### src/rtl/imem_loader.sv
`default_nettype none
// ============================================================================
// Module   : imem_loader
// Purpose  : Boot-time instruction-memory loader. Receives a byte stream
//            (16-bit big-endian word count, then big-endian 32-bit words),
//            writes each word into instruction memory and holds the CPU in
//            reset until the whole image has been written.
// Revision : 1.0 - initial release
// ============================================================================
module imem_loader #(
    parameter int ADDR_W = 10
) (
    input  logic              clock,
    input  logic              reset,
    input  logic              in_valid,
    input  logic [7:0]        in_data,
    output logic              in_ready,
    output logic              im_we,
    output logic [ADDR_W-1:0] im_addr,
    output logic [31:0]       im_wdata,
    output logic              cpu_reset,
    output logic              done,
    output logic              error
);

    // Memory depth widened to 17 bits so that 2^16 is representable.
    localparam logic [16:0] DEPTH = 17'd1 << ADDR_W;

    typedef enum logic [2:0] {
        S_HDR_HI = 3'd0,
        S_HDR_LO = 3'd1,
        S_DATA   = 3'd2,
        S_WRITE  = 3'd3,
        S_DONE   = 3'd4,
        S_ERR    = 3'd5
    } state_t;

    state_t            state;
    logic [15:0]       count;
    logic [ADDR_W-1:0] word_idx;
    logic [1:0]        byte_cnt;
    logic [23:0]       word_sr;     // first three bytes of the word in flight

    logic              accept;
    logic [15:0]       hdr_count;
    logic              last_word;

    assign accept    = in_valid && in_ready;
    // Full word count as it becomes known on the second header byte.
    assign hdr_count = {count[15:8], in_data};
    // Compared in 17 bits so a full-depth image never overflows the sum.
    assign last_word = ((17'(word_idx) + 17'd1) == {1'b0, count});

    // Loader FSM; every output is a register updated alongside the state.
    always_ff @(posedge clock or negedge reset) begin
        if (!reset) begin
            state     <= S_HDR_HI;
            count     <= '0;
            word_idx  <= '0;
            byte_cnt  <= '0;
            word_sr   <= '0;
            in_ready  <= 1'b1;
            im_we     <= 1'b0;
            im_addr   <= '0;
            im_wdata  <= '0;
            cpu_reset <= 1'b0;
            done      <= 1'b0;
            error     <= 1'b0;
        end else begin
            case (state)
                S_HDR_HI: begin
                    if (accept) begin
                        count <= {in_data, 8'h00};
                        state <= S_HDR_LO;
                    end
                end

                S_HDR_LO: begin
                    if (accept) begin
                        count <= hdr_count;
                        if (hdr_count == 16'd0) begin
                            state     <= S_DONE;
                            in_ready  <= 1'b0;
                            done      <= 1'b1;
                            cpu_reset <= 1'b1;
                        end else if ({1'b0, hdr_count} > DEPTH) begin
                            state    <= S_ERR;
                            in_ready <= 1'b0;
                            error    <= 1'b1;
                        end else begin
                            state    <= S_DATA;
                            word_idx <= '0;
                            byte_cnt <= '0;
                        end
                    end
                end

                S_DATA: begin
                    if (accept) begin
                        word_sr  <= {word_sr[15:0], in_data};
                        byte_cnt <= byte_cnt + 2'd1;
                        if (byte_cnt == 2'd3) begin
                            // Fourth byte: present the word for one write cycle.
                            state    <= S_WRITE;
                            in_ready <= 1'b0;
                            im_we    <= 1'b1;
                            im_addr  <= word_idx;
                            im_wdata <= {word_sr, in_data};
                        end
                    end
                end

                S_WRITE: begin
                    im_we <= 1'b0;
                    if (last_word) begin
                        state     <= S_DONE;
                        done      <= 1'b1;
                        cpu_reset <= 1'b1;
                    end else begin
                        state    <= S_DATA;
                        word_idx <= word_idx + 1'b1;
                        byte_cnt <= '0;
                        in_ready <= 1'b1;
                    end
                end

                S_DONE: begin
                    in_ready <= 1'b0;
                end

                S_ERR: begin
                    in_ready <= 1'b0;
                end

                default: begin
                    state    <= S_ERR;
                    in_ready <= 1'b0;
                    error    <= 1'b1;
                end
            endcase
        end
    end

endmodule
`default_nettype wire

### config.mk
export PLATFORM = asap7
export DESIGN_NAME = imem_loader
export DESIGN_NICKNAME = d
export VERILOG_FILES = /design/src/rtl/imem_loader.sv
export SDC_FILE = /design/constraint.sdc
export NUM_CORES = 1
export LEC_CHECK = 0
export BUFFER_PORTS_ARGS = -buffer_cell BUFx2_ASAP7_75t_R
export CAP_MARGIN = 0
export CELL_PAD_IN_SITES_DETAIL_PLACEMENT = 1
export CELL_PAD_IN_SITES_GLOBAL_PLACEMENT = 1
export CORE_UTILIZATION = 44
export CORNER = BC
export DETAILED_ROUTE_END_ITERATION = 16
export GPL_ROUTABILITY_DRIVEN = 0
export PLACE_DENSITY_LB_ADDON = 0.1
export SYNTH_ARGS = -nofsm -noshare
export SYNTH_HDL_FRONTEND = slang
export SYNTH_SLANG_ARGS = --single-unit
### constraint.sdc
# times in ps, capacitances in fF
create_clock -name clock -period 230 [get_ports clock]
set_input_delay 23 -clock clock [delete_from_list [all_inputs] [get_ports clock]]
set_output_delay 23 -clock clock [all_outputs]
set_load 2 [all_outputs]
==> results of run 1 <==
==> placed cells by master, fill, tap and decap left out, types with 2 or more instances in the layout <==
| cell type | instances |
|---|---|
| DFFASRHQNx1 | 101 |
| TIEHIx1 | 101 |
| INVx1 | 71 |
| BUFx2 | 67 |
| BUFx3 | 57 |
| NAND2x1 | 53 |
| OA21x2 | 44 |
| AO21x1 | 29 |
| AND3x1 | 21 |
| AOI21x1 | 20 |
| AND2x2 | 18 |
| NOR2x1 | 16 |
| XNOR2x2 | 13 |
| AO32x1 | 9 |
| BUFx4 | 9 |
| BUFx6f | 8 |
| AND4x1 | 7 |
| OR3x1 | 5 |
| XOR2x2 | 5 |
| AO221x2 | 5 |
| OR3x2 | 4 |
| OR2x2 | 3 |
| OR4x1 | 3 |
| AND5x1 | 3 |
| OA211x2 | 3 |
| AO21x2 | 3 |
| INVx4 | 3 |
| AND3x2 | 2 |
| NAND3x2 | 2 |
| AND5x2 | 2 |
| OA22x2 | 2 |
| BUFx12 | 2 |
==> where the power goes <==
part           switching (mW)  total [mW]  internal (mW)
combinational          0.0365      0.0483         0.0117
sequential                  0       0.424          0.424
clock                   0.230       0.394          0.165
==> kinds of logic (layout without fill, tap and decap cells) <==
logic type	Yosys count	after routing	synth area share, %
AO/OA/AOI/OAI	120	120	17.55
XOR/XNOR	19	19	4.161
buffers and inverters	102	219	7.985
flip-flops	101	101	52.03
other	1	101	0.05944
AND/OR/NAND/NOR	143	143	18.21
==> what timing repair did <==
item,in CTS,in global routing
setup endpoints to repair,15,16
pin swaps,4,6
hold buffers,7,3
setup buffers,5,3
hold endpoints to repair,32,4
resized for setup,8,1
gates cloned,1,0
==> cell type report <==
cell class              count  area share, %
flip-flops and latches    101          42.00
tie cells                 101          4.846
repair buffers            132          12.11
well taps                  94          3.007
inverters                  72          3.470
multi-input cells         282          32.66
clock buffers              11          1.519
clock inverters             4         0.3998
==> flip-flops by register name, indices dropped and copies added, names as in the netlist <==
register and count:
error 1, state 3, count 16, word_sr 24, im_wdata 32, done 1, byte_cnt 2, in_ready 1
im_addr 10, im_we 1, word_idx 10
==> path summary, 6_finish.rpt <==
kind	cells past startpoint	end	startpoint
worst max-delay path	9	byte_cnt[1]$_DFFE_PN0P_	word_idx[2]$_DFFE_PN0P_
worst min-delay path	3	word_sr[6]$_DFFE_PN0P_	in_data[6]
worst max register to register	9	byte_cnt[1]$_DFFE_PN0P_	word_idx[2]$_DFFE_PN0P_
worst min register to register	1	error$_DFFE_PN0P_	error$_DFFE_PN0P_
max in group asynchronous	4	im_addr[6]$_DFFE_PN0P_	reset
min in group asynchronous	3	im_wdata[21]$_DFFE_PN0P_	reset
==> per-layer routing <==
layer / routed length, µm / GRT usage (%) / vias to the layer above / share of wire [%]
M6: 0 / 0 / 0 / 0
M5: 36 / 2.484 / 0 / 2.4
M2: 658 / 20.80 / 2933 / 43
M3: 735 / 16.03 / 209 / 48
M7: 0 / 0 / - / 0
M4: 98 / 2.053 / 29 / 6.4
M1: - / - / 1914 / -
==> critical path, delay by kind of cell, from the launching register on <==
family,cells,cell delay (ps)
XOR/XNOR,2,45
buffers and inverters,2,38
flip-flops,1,58
AO/OA/AOI/OAI,3,49
AND/OR/NAND/NOR,2,56
==> metrics by stage <==
stage	cells	hold slack, ps	setup slack [ps]	instance area [µm²]
finish	797	2.610	-28.26	91.17
global route	797	0.2172	-32.02	91.17
CTS	791	0.01367	-27.74	90.51
detailed placement	763	37.83	-29.77	87.36
global placement	763	37.32	-25.79	87.36
floorplan	586	-2.792	-19.35	78.21
==> summary.md, run 1 <==
| Metric | Value |
|---|---|
| Status | finished with violations |
| Failing checks | negative setup slack |
| Register area | 38.29 µm² |
| Max-cap violations | 0 |
| Crit path largest cell delay | 58 ps |
| Initial Util | 44.93% |
| PnR worst setup slack | -28.26 ps |
| Least-Margin Pin Slew | 81.03 ps |
| Final Cycle Share | 112.3% |
| Layout cell share with drive strength beyond 1 | 36.70% |
| Clock Path Buffers | 2 |
| CP cell instances | BUFx3 > XOR2x2 > XNOR2x2 > AND5x1 > AND4x2 > BUFx3 > AO21x2 > AO222x2 > AO21x1 |
| Total clock sinks | 101 |
| FMAX | 3872 MHz |
| Top cell type's share of synthesized area | 52.03% |
| Routed wire length | 1.528 mm |
| Global-route wire length before repair | 2.417 mm |
| Worst min path class | in2reg |
| IO Port Bufs | 57 |
| Clock slew at reported path FFs | 22 ps |
| Pwr Total | 0.8669 mW |
| Final Core Density | 55.67% |
| Area leader, netlist | DFFASRHQNx1 |
| H-tree depth | 3 |
| Multi-input gate area | 29.77 µm² |
| Unrepaired setup endpoints after global routing | yes |
| Final-stage net count | 710 |
| Setup violators final | 16 |
| Die Span Y | 14.93 µm |
| Antenna viol nets, final | 0 |
| Crit end category | register |
| Die X | 14.93 µm |
| Starting DRT DRC Count | 100 |
| Cell area after synthesis | 73.59 µm² |
| Total CTS buffers | 9 |
| Cells after Synth | 486 |
| Clk_skew | 3.594 ps |
| WP data required | 268 ps |
| Syn_area_per_cell | 0.1514 µm² |
| Final hold vios | 0 |
| TritonRoute pass-1 iters | 4 |
| Most frequent CP cell | BUFx3 |
| Synthesis-to-finish area growth | 23.90% |
| Dpl hpwl | 1.125 mm |
| # fillers | 1,167 |
| Clock root buffer | BUFx4 |
| Core area | 163.8 µm² |
| Post-synth top cells | DFFASRHQNx1 (101), INVx1 (72), NAND2x1 (53), OA21x2 (44), AO21x1 (29) |
| N_diodes | 0 |
| Top-count cell post-synth | DFFASRHQNx1 |
| Synth cell types | 39 |
| Crit-path slowest cell | DFFASRHQNx1 |
| Worst IR Drop VDD | 4363 µV |
| Worst EP arrival | 296 ps |
| Rel. slew slack | 74.68% |
| Seq/Total Area, Yosys | 52.03% |
| CP max FO | 6 |
| Max-slew violations | 0 |
| Setup TNS | -374.3 ps |
| Area of the die | 223.0 µm² |
| Post-route DRC | 0 |
| Ys flop type | DFFASRHQNx1 |
| Yosys Warn Count | 1 |
| Vias in the first global route | 4,773 |
| Post-DR vias/cell | 6.380 |
| DR vias | 5,085 |
| Site Rows | 47 |
| PD cells | 9509 nW/µm² |
| Pleak | 54.58 nW |
| Startpoint Class | register |
| Synth Register Bits | 101 |
| Synth async-reset ratio | 100.0% |
| Min Clock Period, post-route | 258.3 ps |
| Largest net degree at the start of global routing | 30 |
| Grt ovf | 0 |
| Clock Latency Late Sink | 50 ps |
| Routed wire per std cell | 1.917 µm |
| Total global routing track utilization | 8.417% |
| Synth top area cells | DFFASRHQNx1 (52%), NAND2x1 (6.3%), OA21x2 (6.1%), INVx1 (4.3%), AO21x1 (3.4%) |
| IO Count | 58 |
| R2r setup slk | -28 ps |
| CTS tree | built |
| WS Path Type | reg2reg |
Power figures use the tool's default switching activity.
==> run 2: changes to the inputs <==
Settings changed: CORE_MARGIN set to 1.5, RECOVER_POWER set to 50.
==> summary.md, run 2 (synthesis results as in run 1) <==
| Metric | Value |
|---|---|
| Status | finished with violations |
| Failing checks | negative setup slack |
| Clock slew at reported path FFs | 23 ps |
| CTS tree | built |
| Post-DR vias/cell | 6.421 |
| Unrepaired setup endpoints after global routing | yes |
| CP top delay family | flip-flops |
| Clock Path Buffers | 2 |
| TritonRoute pass-1 iters | 4 |
| PnR worst setup slack | -28.54 ps |
| Core area | 163.8 µm² |
| Clock Latency Late Sink | 50 ps |
| Grt ovf | 0 |
| Final Cycle Share | 112.4% |
| Post-route DRC | 0 |
| Hold WS | 3.809 ps |
| Final-stage net count | 706 |
| Max reg flops | 32 |
| Crit end category | register |
| IO Port Bufs | 57 |
| Die Span Y | 15.93 µm |
| PD cells | 9359 nW/µm² |
| Die X | 15.93 µm |
| Worst IR Drop VDD | 3453 µV |
| Starting DRT DRC Count | 167 |
| Clock root buffer | BUFx4 |
| Pleak | 53.48 nW |
| Max-slew violations | 0 |
| H-tree depth | 3 |
| Routed wire length | 1.521 mm |
| N_diodes | 0 |
| Top flop regs | im_wdata x32, word_sr x24, count x16 |
| M3 global-route usage | 14.27% |
| Least-Margin Pin Slew | 144.6 ps |
| WP data required | 268 ps |
| Most frequent CP cell | BUFx3 |
| FMAX | 3868 MHz |
| Dpl hpwl | 1.138 mm |
| Synthesis-to-finish area growth | 23.16% |
| CP max FO | 6 |
| Register area | 38.29 µm² |
| Vias in the first global route | 4,758 |
| WS Path Type | reg2reg |
| Area of the die | 253.8 µm² |
| Cells after DPL | 760 |
| M2 usage | 18.60% |
| # fillers | 1,160 |
| Largest net degree at the start of global routing | 41 |
| GR Util M4 | 1.901% |
| Multi-input gate area | 29.93 µm² |
| Initial Util | 44.93% |
| DR vias | 5,098 |
| Worst min path class | in2reg |
| Startpoint Class | register |
| Most frequent cells in the layout | DFFASRHQNx1 (101), TIEHIx1 (101), BUFx2 (72) |
| Global-route wire length before repair | 2.419 mm |
| CP cell instances | BUFx3 > XOR2x2 > XNOR2x2 > AND5x1 > AND4x2 > BUFx3 > AO21x2 > AO222x2 > AO21x1 |
| Total global routing track utilization | 7.485% |
| IO Count | 58 |
| Total clock sinks | 101 |
| Layout Cells excl Fill | 794 |
| Layout cell share with drive strength beyond 1 | 36.29% |
| Crit path largest cell delay | 56 ps |
| Top reg by flops | im_wdata |
| WP buf/inv | 2 |
| Routed wire per std cell | 1.916 µm |
| Final hold vios | 0 |
| Antenna viol nets, final | 0 |
| Worst EP arrival | 296 ps |
| Busiest grt layer | M2 |
| Clk_skew | 4.061 ps |
| Crit-path slowest cell | DFFASRHQNx1 |
| Total CTS buffers | 9 |
| Site Rows | 47 |
| Min Clock Period, post-route | 258.5 ps |
| Rel. slew slack | 54.83% |
| Max-cap violations | 0 |
| Setup violators final | 15 |
==> run 2: cell types whose count changed in the layout (fill, tap and decap cells not counted) <==
| cell | previous run | this run |
|---|---|---|
| INVx3 | 0 | 3 |
| BUFx2 | 67 | 72 |
| INVx4 | 3 | 0 |
| INVx5 | 1 | 3 |
| BUFx6f | 8 | 6 |
| BUFx3 | 57 | 49 |
| NAND3x1 | 0 | 1 |
| BUFx12 | 2 | 1 |
==> run 2: what timing repair did <==
item | 4_1_cts | 5_1_grt
hold buffers | 8 | 4
setup buffers | 4 | 0
hold endpoints to repair | 51 | 5
gates resized for setup | 8 | 1
setup endpoints to repair | 15 | 16
gates cloned | 1 | 1
pin swaps | 4 | 6
==> run 2: final cells by class <==
cell class | instances | area share, %
Inverter | 72 | 3.491
Tie cell | 101 | 4.875
Sequential cell | 101 | 42.25
Clock buffer | 10 | 1.271
Clock inverter | 6 | 0.5792
Multi-Input combinational cell | 283 | 33.03
Timing Repair Buffer | 127 | 11.49
Tap cell | 94 | 3.024
==> run 2: path summary, 6_finish.rpt <==
path | start | to | slack [ps] | cells after the start
max | word_idx[2]$_DFFE_PN0P_ | byte_cnt[1]$_DFFE_PN0P_ | -29 | 9
min | in_data[7] | word_sr[7]$_DFFE_PN0P_ | 4 | 3
max reg2reg | word_idx[2]$_DFFE_PN0P_ | byte_cnt[1]$_DFFE_PN0P_ | -29 | 9
min reg2reg | error$_DFFE_PN0P_ | error$_DFFE_PN0P_ | 40 | 1
max in group asynchronous | reset | im_addr[4]$_DFFE_PN0P_ | 152 | 5
min in group asynchronous | reset | im_wdata[10]$_DFFE_PN0P_ | 13 | 5
==> run 2: where the power goes <==
group	leakage [nW]	internal, mW	switching (mW)
registers	11.1	0.425	0
logic	41.1	0.0106	0.0359
clock network	1.30	0.141	0.235
==> run 2: worst register-to-register path, delay by kind of cell (launching register included) <==
kind	cells	stage delay, ps
flops	1	56
buf+inv	2	40
simple gates	2	56
xor+xnor	2	45
compound gates	3	50
==> run 2: routing by layer <==
layer	vias to the layer above	routed length, µm
M2	2936	656
M5	0	30
M4	32	106
M7	-	0
M1	1909	-
M3	221	728
M6	0	0
==> run 2: through the flow <==
stage | util (%) | cell area (µm²) | worst slack, ps | setup TNS [ps] | total power, mW
finish | 55.34 | 90.63 | -28.54 | -377.0 | 0.8482
global route | 55.34 | 90.63 | -34.48 | -476.7 | 0.8738
CTS | 55.02 | 90.10 | -28.32 | -355.6 | 0.8511
detailed placement | 53.15 | 87.04 | -32.33 | -408.9 | 0.4818
global placement | 53.15 | 87.04 | -28.93 | -369.8 | 0.4817
floorplan | - | 78.21 | -19.35 | -181.7 | 0.4553
